The PDK used here is IHP SG13G2 with a modified .lib file: the timing, capacitance and power values were changed, while the .lef, .gds and wire RC files are unchanged. All results below are for the modified .lib, and differ from what the original PDK gives.

## config.mk

```make
export PLATFORM = ihp-sg13g2
export DESIGN_NAME = circuit_2_flat
export DESIGN_NICKNAME = d
export VERILOG_FILES = /design/src/rtl/circuit_2_if.sv /design/src/rtl/circuit_2.sv /design/src/flat_wrapper.sv
export SDC_FILE = /design/constraint.sdc
export NUM_CORES = 1
export LEC_CHECK = 0
export BUFFER_PORTS_ARGS = -buffer_cell sg13g2_buf_2
export CORE_AREA = 20 20 83 86
export CTS_BUF_LIST = sg13g2_buf_16
export CTS_CLUSTER_DIAMETER = 60
export DETAILED_ROUTE_END_ITERATION = 16
export DIE_AREA = 0 0 103 106
export LIB_FILES = /design/modified/sg13g2_stdcell_typ_1p20V_25C.lib
export PLACE_DENSITY = 0.4
export SKIP_LAST_GASP = 1
export SLEW_MARGIN = 10
export SYNTH_ARGS = -nofsm -noshare
export SYNTH_HDL_FRONTEND = slang
export SYNTH_SLANG_ARGS = --single-unit
```

## constraint.sdc

```tcl
create_clock -name clk -period 1.5 [get_ports clk]
set_clock_uncertainty 0.15 [all_clocks]
set_input_delay 0.3 -clock clk [delete_from_list [all_inputs] [get_ports clk]]
set_output_delay 0.3 -clock clk [all_outputs]
set_load 0.02 [all_outputs]
```

## src/rtl/circuit_2_if.sv

```systemverilog
// Operand/result bundle for circuit_2: four function operands in, the
// combinational result plus its registered status outputs back.
interface circuit_2_if;
    localparam int unsigned CNT_W = 5;

    logic             x;
    logic             y;
    logic             w;
    logic             z;
    logic             f;
    logic             f_q;
    logic             f_rise;
    logic [CNT_W-1:0] hit_cnt;

    modport master (
        output x, y, w, z,
        input  f, f_q, f_rise, hit_cnt
    );

    modport slave (
        input  x, y, w, z,
        output f, f_q, f_rise, hit_cnt
    );
endinterface

```

## src/rtl/circuit_2.sv

```systemverilog
// Four-input Boolean function with a registered copy, a registered rising-edge
// pulse of that copy and a saturating count of cycles where the copy is high.
module circuit_2 (
    input  logic        clk,
    input  logic        rst,
    circuit_2_if.slave  bus
);
    localparam int unsigned CNT_W = 5;
    localparam logic [CNT_W-1:0] CNT_MAX = '1;

    logic             f_q_r,    f_q_nxt;
    logic             f_q_d_r,  f_q_d_nxt;
    logic             rise_r,   rise_nxt;
    logic [CNT_W-1:0] cnt_r,    cnt_nxt;

    // Pure combinational function; independent of clk and rst.
    assign bus.f = (bus.x & bus.y) | (~bus.y & bus.z) | (bus.w & ~bus.z);

    // The pulse is taken from f_q against its own one-cycle-old copy, so it
    // lands one edge after f_q itself rises.
    always_comb begin
        f_q_nxt   = bus.f;
        f_q_d_nxt = f_q_r;
        rise_nxt  = f_q_r & ~f_q_d_r;
        cnt_nxt   = cnt_r;
        if (f_q_r && (cnt_r != CNT_MAX)) begin
            cnt_nxt = cnt_r + CNT_W'(1);
        end
    end

    always_ff @(posedge clk) begin
        if (rst) begin
            f_q_r   <= 1'b0;
            f_q_d_r <= 1'b0;
            rise_r  <= 1'b0;
            cnt_r   <= '0;
        end else begin
            f_q_r   <= f_q_nxt;
            f_q_d_r <= f_q_d_nxt;
            rise_r  <= rise_nxt;
            cnt_r   <= cnt_nxt;
        end
    end

    assign bus.f_q     = f_q_r;
    assign bus.f_rise  = rise_r;
    assign bus.hit_cnt = cnt_r;
endmodule

```

## src/flat_wrapper.sv

```systemverilog
// flat-port wrapper written by rule: the top's interface ports become plain ports
module circuit_2_flat 
  (clk, rst, bus_x, bus_y, bus_w, bus_z, bus_f, bus_f_q, bus_f_rise, bus_hit_cnt);
  circuit_2_if bus_i ();
  input  logic clk;
  input  logic rst;
  input wire logic [$bits(bus_i.x)-1:0] bus_x;
  input wire logic [$bits(bus_i.y)-1:0] bus_y;
  input wire logic [$bits(bus_i.w)-1:0] bus_w;
  input wire logic [$bits(bus_i.z)-1:0] bus_z;
  output wire logic [$bits(bus_i.f)-1:0] bus_f;
  output wire logic [$bits(bus_i.f_q)-1:0] bus_f_q;
  output wire logic [$bits(bus_i.f_rise)-1:0] bus_f_rise;
  output wire logic [$bits(bus_i.hit_cnt)-1:0] bus_hit_cnt;
  assign bus_i.x = bus_x;
  assign bus_i.y = bus_y;
  assign bus_i.w = bus_w;
  assign bus_i.z = bus_z;
  assign bus_f = bus_i.f;
  assign bus_f_q = bus_i.f_q;
  assign bus_f_rise = bus_i.f_rise;
  assign bus_hit_cnt = bus_i.hit_cnt;
  circuit_2 u_core (.clk(clk), .rst(rst), .bus(bus_i));
endmodule
```

## ihp-sg13g2_excerpts/config.mk

```make
# From ihp-sg13g2/config.mk (excerpt)
# A value set with ?= is a default, which the design's own settings replace.
export DONT_USE_CELLS += \
sg13g2_lgcp_1 \
sg13g2_sighold \
sg13g2_slgcp_1 \
sg13g2_dfrbp_2
export MIN_ROUTING_LAYER    ?= Metal2
export MAX_ROUTING_LAYER    ?= Metal5
```

## ihp-sg13g2_excerpts/tech.lef

```lef
# From ihp-sg13g2/lef/sg13g2_tech.lef (excerpt)
LAYER Metal2
  TYPE ROUTING ;
  DIRECTION VERTICAL ;
  PITCH 0.48 ;
  WIDTH 0.20 ;
END Metal2
LAYER Metal3
  TYPE ROUTING ;
  DIRECTION HORIZONTAL ;
  PITCH 0.42 ;
  WIDTH 0.20 ;
END Metal3
LAYER Metal4
  TYPE ROUTING ;
  DIRECTION VERTICAL ;
  PITCH 0.48 ;
  WIDTH 0.20 ;
END Metal4
LAYER Metal5
  TYPE ROUTING ;
  DIRECTION HORIZONTAL ;
  PITCH 0.42 ;
  WIDTH 0.20 ;
END Metal5
# From ihp-sg13g2/lef/sg13g2_stdcell.lef (excerpt)
SITE CoreSite
  CLASS CORE ;
  SIZE 0.48 BY 3.78 ;
END CoreSite
```

## ihp-sg13g2_excerpts/setRC.tcl

```tcl
# From ihp-sg13g2/setRC.tcl (excerpt)
# kohm/um and pF/um, for estimates until the routed wires are extracted.
set_layer_rc -layer Metal2 -resistance 2.53519E-03 -capacitance 1.69121E-04
set_layer_rc -layer Metal3 -resistance 1.54329E-03 -capacitance 1.82832E-04
set_layer_rc -layer Metal4 -resistance 6.31424E-04 -capacitance 1.66454E-04
set_layer_rc -layer Metal5 -resistance 6.84051E-04 -capacitance 8.57431E-05
set_wire_rc -signal -resistance 2.07259E-03 -capacitance 1.73072E-04
set_wire_rc -clock -resistance 2.48603E-03 -capacitance 1.44812E-04
```

## ihp-sg13g2_excerpts/modified/cells.lib

```liberty
/* modified .lib: these are not the original PDK's values */
/* Excerpt of the modified library that the flow read. It holds, for a selection of cell families,
   the type with the most instances after synthesis of run 1. It also covers part of the worst setup
   path after layout of run 1. Delay tables are given for some arcs of that path, cut to the rows
   and columns near its slews and loads. Where several tables fit an arc's edges, the slowest sets
   its delay; tables that set no delay on this path are left out. The other tables are samples, cut
   to their first index points. Other cells, attributes and tables are omitted. */
/* /design/modified/sg13g2_stdcell_typ_1p20V_25C.lib (modified) */
library (sg13g2_stdcell_typ_1p20V_25C) {
  delay_model : table_lookup;
  capacitive_load_unit (1,pf);
  leakage_power_unit : "1pW";
  time_unit : "1ns";
  voltage_unit : "1V";
  nom_voltage : 1.2;
  power_lut_template (POWER_7x7ds1) {
    variable_1 : input_transition_time;
    variable_2 : total_output_net_capacitance;
  }
  lu_table_template (TIMING_DELAY_7x7ds1) {
    variable_1 : input_net_transition;
    variable_2 : total_output_net_capacitance;
  }
  power_lut_template (passive_POWER_7x1ds1) {
    variable_1 : input_transition_time;
  }
  cell (sg13g2_a21oi_1) {
    area : 9.072;
    cell_leakage_power : 162.557;
    pin (Y) {
      direction : "output";
      function : "!((A1*A2)+B1)";
      internal_power () {
        related_pin : "B1";
        rise_power (POWER_7x7ds1) {
          index_1 ("0.0186, 0.0966");
          index_2 ("0.001, 0.0234, 0.039");
          values ( \
            "0.00171973, 0.00206285, 0.0020312", \
            "0.00167415, 0.00187201, 0.00190884" \
          );
        }
      }
    }
    pin (A1) {
      direction : "input";
      capacitance : 0.00310434;
      rise_capacitance : 0.0030755;
      fall_capacitance : 0.00313318;
    }
    pin (A2) {
      direction : "input";
      capacitance : 0.00314097;
      rise_capacitance : 0.00318869;
      fall_capacitance : 0.00309325;
    }
    pin (B1) {
      direction : "input";
      capacitance : 0.00296464;
      rise_capacitance : 0.00303726;
      fall_capacitance : 0.00289202;
    }
  }
  cell (sg13g2_a22oi_1) {
    area : 10.8486;
    pin (Y) {
      direction : "output";
      function : "!((A1*A2)+(B1*B2))";
      timing () {
        related_pin : "A2";
        timing_sense : negative_unate;
        timing_type : combinational;
        when : "(A1 * B1)";
        cell_rise (TIMING_DELAY_7x7ds1) {
          index_1 ("0.0186, 0.0966, 0.174");
          index_2 ("0.001, 0.0234");
          values ( \
            "0.0466575, 0.146049", \
            "0.0694923, 0.171723", \
            "0.083787, 0.193274" \
          );
        }
      }
    }
    pin (A1) {
      direction : "input";
      capacitance : 0.00319672;
      rise_capacitance : 0.00317299;
      fall_capacitance : 0.00322045;
    }
    pin (A2) {
      direction : "input";
      capacitance : 0.00318856;
      rise_capacitance : 0.00324147;
      fall_capacitance : 0.00313566;
    }
    pin (B1) {
      direction : "input";
      capacitance : 0.00312901;
      rise_capacitance : 0.0032703;
      fall_capacitance : 0.00298772;
    }
    pin (B2) {
      direction : "input";
      capacitance : 0.00310585;
      rise_capacitance : 0.00317115;
      fall_capacitance : 0.00304056;
    }
  }
  cell (sg13g2_and3_1) {
    area : 12.7008;
    cell_leakage_power : 158.395;
    pin (X) {
      direction : "output";
      function : "(A*B*C)";
      timing () {
        related_pin : "A";
        timing_sense : positive_unate;
        timing_type : combinational;
        cell_rise (TIMING_DELAY_7x7ds1) {
          index_1 ("0.0186, 0.0966, 0.174");
          index_2 ("0.001, 0.0234");
          values ( \
            "0.0746173, 0.137372", \
            "0.101011, 0.164189", \
            "0.120225, 0.184677" \
          );
        }
      }
    }
    pin (A) {
      direction : "input";
      capacitance : 0.00271322;
      rise_capacitance : 0.0027056;
      fall_capacitance : 0.00272083;
    }
    pin (B) {
      direction : "input";
      capacitance : 0.00269042;
      rise_capacitance : 0.00273549;
      fall_capacitance : 0.00264535;
    }
    pin (C) {
      direction : "input";
      capacitance : 0.00269905;
      rise_capacitance : 0.00275697;
      fall_capacitance : 0.00264113;
    }
  }
  cell (sg13g2_buf_2) {
    area : 9.072;
    pin (X) {
      direction : "output";
      function : "A";
      timing () {
        related_pin : "A";
        timing_sense : positive_unate;
        timing_type : combinational;
        cell_rise (TIMING_DELAY_7x7ds1) {
          index_1 ("0.0186, 0.0966");
          index_2 ("0.001, 0.0468");
          values ( \
            "0.0499008, 0.11232", \
            "0.0832225, 0.146603" \
          );
        }
      }
    }
    pin (A) {
      direction : "input";
      capacitance : 0.00290738;
      rise_capacitance : 0.00295593;
      fall_capacitance : 0.00285883;
    }
  }
  cell (sg13g2_dfrbpq_1) {
    area : 48.9888;
    cell_leakage_power : 898.508;
    pin (Q) {
      direction : "output";
      function : "IQ";
      timing () {
        related_pin : "CLK";
        timing_sense : non_unate;
        timing_type : rising_edge;
        cell_rise (TIMING_DELAY_7x7ds1) {
          index_1 ("0.0186, 0.0966, 0.174");
          index_2 ("0.001, 0.0234, 0.039");
          values ( \
            "0.14537, 0.206047, 0.246331", \
            "0.180311, 0.241523, 0.281915", \
            "0.204183, 0.265283, 0.305664" \
          );
        }
      }
    }
    pin (CLK) {
      direction : "input";
      capacitance : 0.00296356;
      rise_capacitance : 0.0031772;
      fall_capacitance : 0.0027143;
      internal_power () {
        rise_power (passive_POWER_7x1ds1) {
          index_1 ("0.0186, 0.0966, 0.174");
          values ( \
            "0.00950025, 0.00916803, 0.00919073" \
          );
        }
      }
    }
    pin (D) {
      direction : "input";
      capacitance : 0.00151899;
      rise_capacitance : 0.0015082;
      fall_capacitance : 0.0015298;
    }
    pin (RESET_B) {
      direction : "input";
      capacitance : 0.00544273;
      rise_capacitance : 0.00545335;
      fall_capacitance : 0.00543387;
    }
    ff (IQ,IQN) {
      clear : "RESET_B'";
      clocked_on : "CLK";
      next_state : "D";
    }
  }
  cell (sg13g2_inv_1) {
    area : 5.4432;
    cell_leakage_power : 100.175;
    pin (Y) {
      direction : "output";
      function : "!(A)";
      timing () {
        related_pin : "A";
        timing_sense : negative_unate;
        timing_type : combinational;
        cell_fall (TIMING_DELAY_7x7ds1) {
          index_1 ("0.0186, 0.0966, 0.174");
          index_2 ("0.001, 0.0234, 0.039");
          values ( \
            "0.0129245, 0.0468963, 0.0692952", \
            "0.0257947, 0.0766025, 0.101063", \
            "0.0327644, 0.0987318, 0.127512" \
          );
        }
      }
    }
    pin (A) {
      direction : "input";
      capacitance : 0.00407178;
      rise_capacitance : 0.00414526;
      fall_capacitance : 0.00399831;
    }
  }
  cell (sg13g2_nand2_1) {
    area : 7.2576;
    pin (Y) {
      direction : "output";
      function : "!(A*B)";
      timing () {
        related_pin : "B";
        timing_sense : negative_unate;
        timing_type : combinational;
        cell_fall (TIMING_DELAY_7x7ds1) {
          index_1 ("0.0186, 0.0966");
          index_2 ("0.001, 0.0234");
          values ( \
            "0.0238414, 0.087159", \
            "0.0405922, 0.112241" \
          );
        }
      }
    }
    pin (A) {
      direction : "input";
      capacitance : 0.00285707;
      rise_capacitance : 0.00289836;
      fall_capacitance : 0.00281578;
    }
    pin (B) {
      direction : "input";
      capacitance : 0.00294834;
      rise_capacitance : 0.00306507;
      fall_capacitance : 0.0028316;
    }
  }
  cell (sg13g2_nand4_1) {
    area : 10.8864;
    cell_leakage_power : 142.852;
    pin (Y) {
      direction : "output";
      function : "!(A*B*C*D)";
    }
    pin (A) {
      direction : "input";
      capacitance : 0.00284232;
      rise_capacitance : 0.00287345;
      fall_capacitance : 0.00281118;
    }
    pin (B) {
      direction : "input";
      capacitance : 0.00298024;
      rise_capacitance : 0.00307591;
      fall_capacitance : 0.00288455;
    }
    pin (C) {
      direction : "input";
      capacitance : 0.00299878;
      rise_capacitance : 0.00310704;
      fall_capacitance : 0.00289052;
    }
    pin (D) {
      direction : "input";
      capacitance : 0.00296935;
      rise_capacitance : 0.00309006;
      fall_capacitance : 0.00284865;
    }
  }
  cell (sg13g2_nor2b_1) {
    area : 9.072;
    cell_leakage_power : 149.797;
    pin (Y) {
      direction : "output";
      function : "!(A+!B_N)";
      timing () {
        related_pin : "A";
        timing_sense : negative_unate;
        timing_type : combinational;
        cell_rise (TIMING_DELAY_7x7ds1) {
          index_1 ("0.0186, 0.0966, 0.174");
          index_2 ("0.001, 0.0234, 0.039");
          values ( \
            "0.0243722, 0.115981, 0.178197", \
            "0.0401953, 0.140318, 0.202614", \
            "0.0487252, 0.163393, 0.226671" \
          );
        }
      }
      internal_power () {
        related_pin : "B_N";
        rise_power (POWER_7x7ds1) {
          index_1 ("0.0186, 0.0966");
          index_2 ("0.001, 0.0234, 0.039");
          values ( \
            "0.00401657, 0.00417054, 0.00415955", \
            "0.00392486, 0.00412194, 0.00420818" \
          );
        }
      }
    }
    pin (A) {
      direction : "input";
      capacitance : 0.00271884;
      rise_capacitance : 0.00278756;
      fall_capacitance : 0.00265011;
    }
    pin (B_N) {
      direction : "input";
      capacitance : 0.00210731;
      rise_capacitance : 0.0021354;
      fall_capacitance : 0.00207924;
    }
  }
  cell (sg13g2_tiehi) {
    area : 7.2576;
    cell_leakage_power : 98.7124;
    pin (L_HI) {
      direction : "output";
      function : "1";
    }
  }
}
```

The following results are with the modified .lib, not the original.
After elaboration in Yosys (flattened, before gate mapping)
Index checks and enable logic that the tools add are counted.
Cells by class
  $add $sub $neg: 1
  eq/ne operators: 1
  bitwise operators: 9
  reduce and logical (&&, ||, !) cells: 1
Operators by type and width (count)
  5-bit by 1-bit adder with 5-bit output (second input constant): 1
  5-bit != test (second input constant): 1
  1-bit bitwise AND: 4
  1-bit inverter: 3
  1-bit OR: 2
  1-bit logical AND: 1
Storage, ports and cells
  bits in registers: 8
  bits of input ports: 6
  output and inout bits: 8

Longest topological paths before layout
Gate-level depths: netlist of run 1.
  word-level depth: 4
  mapped depth: 3

Worst setup path before layout of run 1
OpenSTA, ideal clock, no wires.
  path type: input to output
  start: input port bus_z
  end: output port bus_f
  data arrival time: 0.472 ns
  slack: 0.578 ns
  stages: 3
  path buffers: 0
  cell sequence: inv_1 a22oi_1 nand2_1
Between the ends
  word-level cells in the longest chain between the ends: 3
  elaborated cells on any way between the ends: 5
  those cells by class: 5 x bitwise
Ends and longest elaborated chain
  start: declaration: line flat_wrapper.sv:10  | input wire logic [$bits(bus_i.z)-1:0] bus_z;
  1-bit bitwise AND / 1-bit inverter (equally long branches): line circuit_2.sv:17  | assign bus.f = (bus.x & bus.y) | (~bus.y & bus.z) | (bus.w & ~bus.z);
  1-bit OR / 1-bit bitwise AND (equally long branches): line circuit_2.sv:17
  1-bit OR *: line circuit_2.sv:17
  end: declaration: line flat_wrapper.sv:11  | output wire logic [$bits(bus_i.f)-1:0] bus_f;
Every way passes the cells marked *; elsewhere a longest branch is shown, timed or not.

Worst setup path after layout of run 1
Ends and elaborated chain as after synthesis.

The excerpt's cells in the synthesized netlist of run 1
Cells by type
  dfrbpq_1: count 8, area 391.9 um2
  a21oi_1: count 5, area 45.4 um2
  nor2b_1: count 3, area 27.2 um2
  inv_1: count 3, area 16.3 um2
  and3_1: count 2, area 25.4 um2
  nand4_1: count 2, area 21.8 um2
  a22oi_1: count 1, area 10.8 um2
  nand2_1: count 1, area 7.3 um2
  tiehi: count 1, area 7.3 um2
  types not in the excerpt (6): count 10, area 94.3 um2
  all cells: count 36, area 647.7 um2

Worst setup path after layout of run 1, arc by arc
Loads are pin plus wire capacitance. Wire resistance can move a delay away from a plain table lookup.
Launch
  path type: input to output
  input arrival: 0.3000 ns
Arcs
  buf_2: timing arc A to X, edges rise to rise, wire delay to the input 0.0000 ns, input transition 0.0001 ns, output load 0.0097 pF, cell delay 0.0537 ns, arrival at the output 0.3538 ns
  inv_1: timing arc A to Y, edges rise to fall, wire delay to the input 0.0001 ns, input transition 0.0266 ns, output load 0.0035 pF, cell delay 0.0182 ns, arrival at the output 0.3721 ns
  a22oi_1: timing arc A2 to Y, edges fall to rise, wire delay to the input 0.0000 ns, input transition 0.0120 ns, output load 0.0078 pF, cell delay 0.0749 ns, arrival at the output 0.4470 ns
  nand2_1: timing arc B to Y, edges rise to fall, wire delay to the input 0.0000 ns, input transition 0.0770 ns, output load 0.0043 pF, cell delay 0.0467 ns, arrival at the output 0.4938 ns
  buf_2: timing arc A to X, edges fall to fall, wire delay to the input 0.0000 ns, input transition 0.0283 ns, output load 0.0230 pF, cell delay 0.0845 ns, arrival at the output 0.5784 ns
At the end point
  data arrival time: 0.5786 ns
  data required time: 1.0500 ns
  slack: 0.4714 ns

The following results are with the modified .lib, not the original.
==> results_dict.tcl, run 1 <==
set metrics [dict create \
    seq_area_frac_synth_pct 60.5 \
    netlist_instances 36 \
    drive_above_1_share_pct 28.8 \
    metal4_usage_pct 0 \
    dpl.hpwl_um 971 \
    cpMostUsedCell "buf_2" \
    cp-start-kind "input pin" \
    rows 16 \
    yosysWarningCount 1 \
    drt_pass1_iterations 4 \
    pwr-share-clk_pct 51.5 \
    max_freq_mhz 972 \
    internal_power_w 0.000498 \
    postCtsSetupBuffers 0 \
    leakagePower_nw 306 \
    grt_pass1_wl_um 2070 \
    antenna_found_initial 0 \
    avgSynthCellArea_um2 18.0 \
    grt_pass1_vias 329 \
    synth-compound-area-share_pct 8.68 \
    cts_root_buf "buf_16" \
    critPathMaxFanout 2 \
    cts-htree-levels 1 \
    grt.busiest_layer "Metal2" \
    drv_fanout 0 \
    critPathSlowestCell "buf_2" \
    routedWlPerCell_um 21.1 \
    cts_buffers 3 \
    p_sw_share_pct 16.7 \
    post-route-period-util_pct 68.6 \
    irDropWorstVdd_mv 3.10 \
    ctsHoldBuffers 0 \
    yosys_register_bits 8 \
    tightest_slew_ns 0.118 \
    port_buffers 13 \
    nets 67 \
    place.gp.congestion 0.517 \
    num_vias 307 \
    rsz0062_at_grt "no" \
    seqPwrFrac_pct 43.9 \
    status "finished clean" \
    grt_start_max_net_pins 8 \
    p_total_w 0.000598 \
    synth_comb_area_leader "simple AND/OR/NAND/NOR gates" \
    die_w_um 103 \
    relSlewSlack_pct 95.3 \
    grt_util_metal2_pct 4.18 \
    power_density_nw_per_um2 628 \
    drt_wl_total_um 1250 \
    crit_path_start "bus_z" \
    synthMuxAreaShare_pct 0 \
    r2r_start "u_core.bus.f_q$_SDFF_PP0_" \
    die_height_um 106 \
    min_from "u_core.f_q_d_r$_SDFF_PP0_" \
    ant_nets 0 \
    setup_viol 0 \
    netSwitchingPower_w 0.0000997 \
    fin_setup_tns_ns 0 \
    cp-end-kind "primary output" \
    fin_crit_ns 1.03 \
    drc 0 \
    synth-simple-area-share_pct 27.2 \
    area.growth.synth_to_final_pct 47.1 \
    drt-initial-drc-count 15 \
    cts_tree "done" \
    floorplan.initialDensity_pct 17.2 \
    via_per_inst 5.20 \
    io_pins 14 \
    crit_type "in -> out" \
    cp.arrival_ns 0.58 \
    core_um2 3770 \
    synth_area_um2 648 \
    yosysUniqueCellTypes 15 \
    clock_sinks 8 \
    overflow 0 \
    diodes 0 \
    hold_path_class "reg -> reg" \
    clk_pin_slew_worst_paths_ns 0.02 \
    cp.required_ns 1.05 \
    synth-xor-area-share_pct 0 \
    hold_viol 0 \
    max_stage_delay_ns 0.08 \
    dieArea_um2 10900 \
    num_tap_cells 0 \
    crit_chain "buf_2 > inv_1 > a22oi_1 > nand2_1 > buf_2" \
    power_frac_comb_pct 4.6 \
    ctsResizeCount 0 \
    grt_usage_pct 1.87 \
    clk_latency_ns 0.10 \
    clk_path_buf_depth 2 \
    maxSlewViolCount 0 \
    grt_use_metal3_pct 3.39 \
    max_cap_viol_count 0 \
]
==> cell type report <==
class / instances / area [um^2]
clock buffers: 3 / 136
fillers: 266 / 2820
inverters: 3 / 16.3
multi-input cells: 24 / 232
flip-flops and latches: 8 / 392
tie cells: 8 / 58.1
repair buffers: 13 / 118
==> Yosys cell counts <==
library cell,number,share of area (%)
and2_1,1,1.4
a21oi_1,5,7.0
nand2b_1,1,1.4
nand2_1,1,1.1
nor2_1,2,2.2
inv_1,3,2.5
tiehi,1,1.1
a22oi_1,1,1.7
dfrbpq_1,8,61
nor2b_1,3,4.2
nand4_1,2,3.4
nand3_1,2,2.8
and3_1,2,3.9
nor3_2,1,2.5
nor3_1,3,4.2
==> final timing paths <==
kind,slack (ns),endpoint,cells after the start
max,0.47,bus_f,5
min,0.05,u_core.bus.f_rise$_SDFF_PP0_,1
max reg2reg,0.75,u_core.bus.hit_cnt[3]$_SDFFE_PP0P_,3
min reg2reg,0.05,u_core.bus.f_rise$_SDFF_PP0_,1
==> stage by stage <==
stage / hold slack, ns / setup slack [ns] / instance area, um^2 / std cells / utilization [%]
3_3_place_gp: 0.0440 / 0.480 / 816 / 56 / 21.6
3_5_place_dp: 0.0451 / 0.475 / 816 / 56 / 21.6
4_1_cts: 0.0493 / 0.473 / 953 / 59 / 25.2
5_1_grt: 0.0534 / 0.436 / 953 / 59 / 25.2
6_report: 0.0487 / 0.471 / 953 / 59 / 25.2
2_1_floorplan: 0.0413 / 0.578 / 699 / 43 / -
==> flip-flops by register name, summed over array words and instances, names as in the netlist <==
| signal | count |
|---|---|
| u_core.bus.f_q | 1 |
| u_core.bus.f_rise | 1 |
| u_core.bus.hit_cnt | 5 |
| u_core.f_q_d_r | 1 |
==> layout by cell type, fill, tap and decap left out, types with 2 or more instances in the layout <==
master / Yosys / final
a21oi_1: 5 / 5
buf_2: 0 / 13
buf_16: 0 / 3
and3_1: 2 / 2
inv_1: 3 / 3
nand3_1: 2 / 2
nor2_1: 2 / 2
tiehi: 1 / 8
nor3_1: 3 / 3
nand4_1: 2 / 2
nor2b_1: 3 / 3
dfrbpq_1: 8 / 8
==> layer usage <==
| layer | routed length, um | vias up |
|---|---|---|
| Metal1 | - | 172 |
| Metal2 | 555 | 135 |
| Metal3 | 690 | 0 |
| Metal4 | 0 | 0 |
| Metal5 | 0 | - |
==> power groups by stage <==
stage	logic, W	registers [W]	clock network [W]
finish	0.0000276	0.000263	0.000308
CTS	0.0000281	0.000263	0.000314
detailed placement	0.0000280	0.000264	0
floorplan	0.0000113	0.000267	0
global placement	0.0000280	0.000264	0
global route	0.0000319	0.000264	0.000323
==> cell families (layout without fill, tap and decap cells) <==
logic type | Yosys count | after routing
simple gates | 18 | 18
flops | 8 | 8
compound gates | 6 | 6
buf+inv | 3 | 19
other cells | 1 | 8
==> critical path, delay by kind of cell <==
| kind | cells | cell delay [ns] |
|---|---|---|
| buf+inv | 3 | 0.15 |
| simple gates | 1 | 0.05 |
| compound gates | 1 | 0.07 |
Note: power is estimated with default switching activity, not from simulation.
==> run 2, diff against run 1 <==
==> constraint.sdc (replaced) <==
create_clock -name clk -period 1.07 [get_ports clk]
set_clock_uncertainty 0.15 [all_clocks]
set_input_delay 0.214 -clock clk [delete_from_list [all_inputs] [get_ports clk]]
set_output_delay 0.214 -clock clk [all_outputs]
set_load 0.02 [all_outputs]
The following results are with the modified .lib, not the original.
==> run 2 against run 1 <==
  * Sequential power grew 40%
  * Die area is the same
  * Critical path depth did not move
  * Cell area did not move
  * Critical endpoint unchanged
  * Largest cell class unchanged
==> results_dict.tcl, run 2 (synthesized netlist as in run 1, its figures left out) <==
set metrics [dict create \
    status "finished clean" \
    cts-htree-levels 1 \
    port_buffers 13 \
    fin_setup_tns_ns 0 \
    largest_register_ffs 5 \
    grt_usage_pct 1.80 \
    mostFrequentLayoutCells "13 x buf_2, 8 x dfrbpq_1, 8 x tiehi" \
    fin_crit_ns 0.860 \
    rows 16 \
    post-route-period-util_pct 80.4 \
    cts_buffers 3 \
    crit_type "in -> out" \
    num_vias 285 \
    floorplan.initialDensity_pct 17.2 \
    nets 67 \
    die_w_um 103 \
    cts_root_buf "buf_16" \
    max_freq_mhz 1160 \
    drive_above_1_share_pct 28.8 \
    drt_pass1_iterations 2 \
    rsz0062_at_grt "no" \
    cp-start-kind "input pin" \
    crit_chain "buf_2 > inv_1 > a22oi_1 > nand2_1 > buf_2" \
    setup_viol 0 \
    ant_nets 0 \
    drv_fanout 0 \
    placed_cell_area_um2 816 \
    grt_pass1_wl_um 1990 \
    dpl.hpwl_um 996 \
    cp.arrival_ns 0.50 \
    grt_start_max_net_pins 8 \
    leakagePower_nw 306 \
    irDropWorstVdd_mv 16.5 \
    clk_pin_slew_worst_paths_ns 0.02 \
    area.growth.synth_to_final_pct 47.1 \
    seq_area_um2 392 \
    die_height_um 106 \
    antenna_found_initial 0 \
    max_cap_viol_count 0 \
    worst_hold_slack_ns 0.0486 \
    fill_cells 265 \
    place.gp.congestion 0.517 \
    ctsHoldBuffers 0 \
    max_stage_delay_ns 0.08 \
    io_pins 14 \
    tightest_slew_ns 0.108 \
    relSlewSlack_pct 95.7 \
    critPathTopFamily "buffers and inverters" \
    critPathSlowestCell "a22oi_1" \
    clock_sinks 8 \
    layout_commonest_cell "buf_2" \
    crit_buf_inv 3 \
    power_density_nw_per_um2 881 \
    ctsResizeCount 0 \
    num_tap_cells 0 \
    drt-initial-drc-count 12 \
    via_per_inst 4.83 \
    cts_tree "done" \
    drt_wl_total_um 1250 \
    core_um2 3770 \
    routedWlPerCell_um 21.2 \
    multiInputGateArea_um2 232 \
    diodes 0 \
    cp.required_ns 0.71 \
    postCtsSetupBuffers 0 \
    fin_area_um2 953 \
    clk_path_buf_depth 2 \
    clk_latency_ns 0.10 \
    grt_pass1_vias 301 \
    drc 0 \
    dieArea_um2 10900 \
    cpMostUsedCell "buf_2" \
    maxSlewViolCount 0 \
    cp-end-kind "primary output" \
    hold_path_class "reg -> reg" \
    critPathMaxFanout 2 \
    overflow 0 \
    hold_viol 0 \
]
run 2: worst paths after layout:
kind                                   from                            endpoint  slack (ns)  cells after the start
setup / recovery                      bus_z                               bus_f        0.21                      5
hold / removal    u_core.f_q_d_r$_SDFF_PP0_        u_core.bus.f_rise$_SDFF_PP0_        0.05                      1
setup reg to reg  u_core.bus.f_q$_SDFF_PP0_  u_core.bus.hit_cnt[3]$_SDFFE_PP0P_        0.34                      3
hold reg to reg   u_core.f_q_d_r$_SDFF_PP0_        u_core.bus.f_rise$_SDFF_PP0_        0.05                      1
run 2: power breakdown:
| group | switching [W] | internal, W |
|---|---|---|
| clock | 0.000110 | 0.000322 |
| combinational | 0.0000231 | 0.0000159 |
| sequential | 0.00000712 | 0.000361 |
| total | 0.000140 | 0.000699 |
run 2: layout make-up:
type / instances / area share, %
multi-input combinational: 24 / 24.4
timing repair buffer: 13 / 12.4
inverter: 3 / 1.71
sequential: 8 / 41.1
clock buffer: 3 / 14.3
tie: 8 / 6.10
run 2: per-stage QoR:
step | instances | setup slack, ns | power [W] | util, %
after floorplan | 43 | 0.320 | 0.000390 | -
after global placement | 56 | 0.225 | 0.000409 | 21.6
after detailed placement | 56 | 0.216 | 0.000410 | 21.6
after CTS | 59 | 0.214 | 0.000849 | 25.2
after global routing | 59 | 0.191 | 0.000865 | 25.2
final | 59 | 0.210 | 0.000839 | 25.2
run 2: layer usage:
metal	track usage (%)	routed length, um	up-vias
Metal5	0	0	-
Metal3	3.26	622	0
Metal4	0	0	0
Metal2	4.05	627	115
Metal1	-	-	170
run 2: worst register-to-register path, stage by stage, from the launching register on:
cell,delay (ns)
dfrbpq_1,0.21
nand4_1,0.13
and2_1,0.09
nor3_2,0.04
==> run 3, diff against run 2 <==
--- a/config.mk
+++ b/config.mk
@@ -5,6 +5,7 @@
 export SDC_FILE = /design/constraint.sdc
 export NUM_CORES = 1
 export LEC_CHECK = 0
+export ABC_AREA = 1
 export BUFFER_PORTS_ARGS = -buffer_cell sg13g2_buf_2
 export CORE_AREA = 20 20 83 86
 export CTS_BUF_LIST = sg13g2_buf_16
@@ -12,7 +13,7 @@
 export DETAILED_ROUTE_END_ITERATION = 16
 export DIE_AREA = 0 0 103 106
 export LIB_FILES = /design/modified/sg13g2_stdcell_typ_1p20V_25C.lib
-export PLACE_DENSITY = 0.4
+export PLACE_DENSITY = 0.42
 export SKIP_LAST_GASP = 1
 export SLEW_MARGIN = 10
 export SYNTH_ARGS = -nofsm -noshare
==> constraint.sdc (replaced) <==
create_clock -name clk -period 0.8 [get_ports clk]
set_clock_uncertainty 0.15 [all_clocks]
set_input_delay 0.16 -clock clk [delete_from_list [all_inputs] [get_ports clk]]
set_output_delay 0.16 -clock clk [all_outputs]
set_load 0.02 [all_outputs]
The following results are with the modified .lib, not the original.
==> run 3 against run 2 <==
  * Combinational power increased by 70%
  * Flip-flop and latch count unchanged
  * Die area did not move
  * Synthesized cell count is 39% higher
  * Via count grew 22%
  * Utilization grew 2.8 points
  * Cell area increased by 11%
  * First-iteration DRC count grew 58%
  * Power rose by 37%
  * Critical endpoint is now bus_hit_cnt[0]
  * Largest power group unchanged
  * Highest routed layer unchanged
==> results_dict.tcl, run 3 <==
set metrics [dict create \
    cts_tree "done" \
    power_density_nw_per_um2 1080 \
    rsz0062_at_grt "yes" \
    dieArea_um2 10900 \
    place_ws_ns 0.0377 \
    die_w_um 103 \
    ff2ff_setup_slack_ns 0.06 \
    grt_usage_pct 1.97 \
    clock_sinks 8 \
    cts-htree-levels 1 \
    ant_nets 0 \
    drv_fanout 0 \
    irDropWorstVdd_mv 3.49 \
    multiInputGateArea_um2 285 \
    seqPwrFrac_pct 43.1 \
    drt_wl_total_um 1360 \
    placedCellCount 72 \
    routed-wl-metal3_um 659 \
    grt_start_max_net_pins 9 \
    internal_power_w 0.000942 \
    yosysWarningCount 1 \
    drt_pass1_iterations 3 \
    drc 0 \
    clk_path_buf_depth 2 \
    grt_pass1_wl_um 2200 \
    grt_pass1_vias 377 \
    power_frac_comb_pct 5.8 \
    stdcell_count 76 \
    antenna_found_initial 0 \
    maxSlewViolCount 0 \
    port_buffers 13 \
    post-route-util_pct 28.1 \
    rows 16 \
    setup_viol 0 \
    ctsHoldBuffers 0 \
    io_pins 14 \
    clk_pin_slew_worst_paths_ns 0.02 \
    hold_path_class "in -> reg" \
    place.gp.congestion 0.525 \
    netSwitchingPower_w 0.000203 \
    fin_setup_tns_ns 0 \
    leakagePower_nw 290 \
    die_height_um 106 \
    fin_crit_ns 0.773 \
    via_per_inst 4.59 \
    cts_root_buf "buf_16" \
    synth_area_um2 728 \
    relSlewSlack_pct 95.5 \
    drive_above_1_share_pct 27.6 \
    seq_area_um2 396 \
    area.growth.synth_to_final_pct 45.6 \
    netlist_instances 50 \
    wl_metal4_um 0 \
    layout_commonest_cell "buf_2" \
    cp.required_ns 0.49 \
    cp-start-kind "flop" \
    yosys.area.top_type "dfrbpq_1" \
    core_um2 3770 \
    yosysTopAreaCellShare_pct 53.9 \
    post-route-period-util_pct 96.6 \
    num_tap_cells 0 \
    overflow 0 \
    yosys_register_bits 8 \
    hold_viol 0 \
    p_total_w 0.00115 \
    cp.arrival_ns 0.46 \
    drt-initial-drc-count 19 \
    cp-end-kind "primary output" \
    synthTopCellsByCount "8 x dfrbpq_1, 8 x inv_1, 7 x nand3_1" \
    fin_ws_ns 0.0273 \
    seq_area_frac_synth_pct 53.9 \
    dpl.hpwl_um 1120 \
    cts_buffers 3 \
    largest_register_ffs 5 \
    clk_latency_ns 0.11 \
    avgSynthCellArea_um2 14.6 \
    yosysUniqueCellTypes 14 \
    pwr-share-clk_pct 51.2 \
    tightest_slew_ns 0.114 \
    diodes 0 \
    ys.flop_type "dfrbpq_1" \
    crit_type "reg -> out" \
    max_freq_mhz 1290 \
    p_sw_share_pct 17.7 \
    status "finished clean" \
    floorplan.initialDensity_pct 19.3 \
    wl_metal2_um 698 \
    nets 84 \
    max_cap_viol_count 0 \
    critPathMaxFanout 3 \
    routedWlPerCell_um 17.9 \
    mostFrequentLayoutCells "14 x buf_2, 8 x inv_1, 8 x tiehi" \
    fill_cells 270 \
    yosys-top-cells-area "dfrbpq_1 54%, nand3_1 8.7%, inv_1 6.0%" \
    num_vias 349 \
]
-- run 3: cell types whose count changed after synthesis, sizes merged, moves of 4 or more --
cell / before / now
nand2: 1 / 7
inv: 3 / 8
nand3: 2 / 7
a21oi: 5 / 1
nor2: 2 / 6
-- run 3: final timing paths --
| path | startpoint | cells after the start | end |
|---|---|---|---|
| setup / recovery | u_core.bus.hit_cnt[0]$_SDFFE_PP0P_ | 2 | bus_hit_cnt[0] |
| hold / removal | rst | 2 | u_core.bus.f_q$_SDFF_PP0_ |
| setup reg to reg | u_core.bus.hit_cnt[1]$_SDFFE_PP0P_ | 6 | u_core.bus.hit_cnt[3]$_SDFFE_PP0P_ |
| hold reg to reg | u_core.f_q_d_r$_SDFF_PP0_ | 1 | u_core.bus.f_rise$_SDFF_PP0_ |
-- run 3: critical path, stage by stage (launching register included) --
cell	delay [ns]
dfrbpq_1	0.18
buf_2	0.09
buf_2	0.09
-- run 3: cells by family after synthesis --
kind of cell           Yosys count  share of synthesized area [%]
AOI/OAI and AO/OA                4                           5.23
DFF                              8                           53.9
other                            1                          0.998
buffers and inverters            8                           5.99
and+or+nand+nor                 29                           33.9
-- run 3: repair_timing --
item,in CTS,in global routing
setup buffers,0,1
cloned,0,0
gates resized for setup,1,2
endpoints found under the setup margin,1,6
-- run 3: cell type report --
type | count | share of cell area [%]
Tie cell | 8 | 5.48
Clock buffer | 3 | 12.8
Multi-Input combinational cell | 33 | 26.9
Inverter | 8 | 4.11
Timing Repair Buffer | 16 | 13.4
Sequential cell | 8 | 37.3
-- run 3: routing by layer --
| metal | up-vias | part of all wire (%) | GRT usage (%) |
|---|---|---|---|
| Metal5 | - | 0 | 0 |
| Metal4 | 0 | 0 | 0 |
| Metal3 | 0 | 49 | 3.39 |
| Metal2 | 139 | 51 | 4.64 |
| Metal1 | 210 | - | - |
-- run 3: per-stage QoR --
stage                     hold WS, ns  instance area (um^2)
after floorplan                0.0457                   778
after global placement         0.0520                   911
after detailed placement       0.0551                   911
after CTS                      0.0297                  1050
after global routing           0.0406                  1060
final                          0.0300                  1060
-- run 3: power by group through the flow --
stage               sequential [W]  clock, W  combinational [W]
detailed placement        0.000494         0          0.0000648
CTS                       0.000492  0.000597          0.0000655
global placement          0.000494         0          0.0000647
global route              0.000496  0.000614          0.0000749
floorplan                 0.000502         0          0.0000292
finish                    0.000493  0.000586          0.0000662
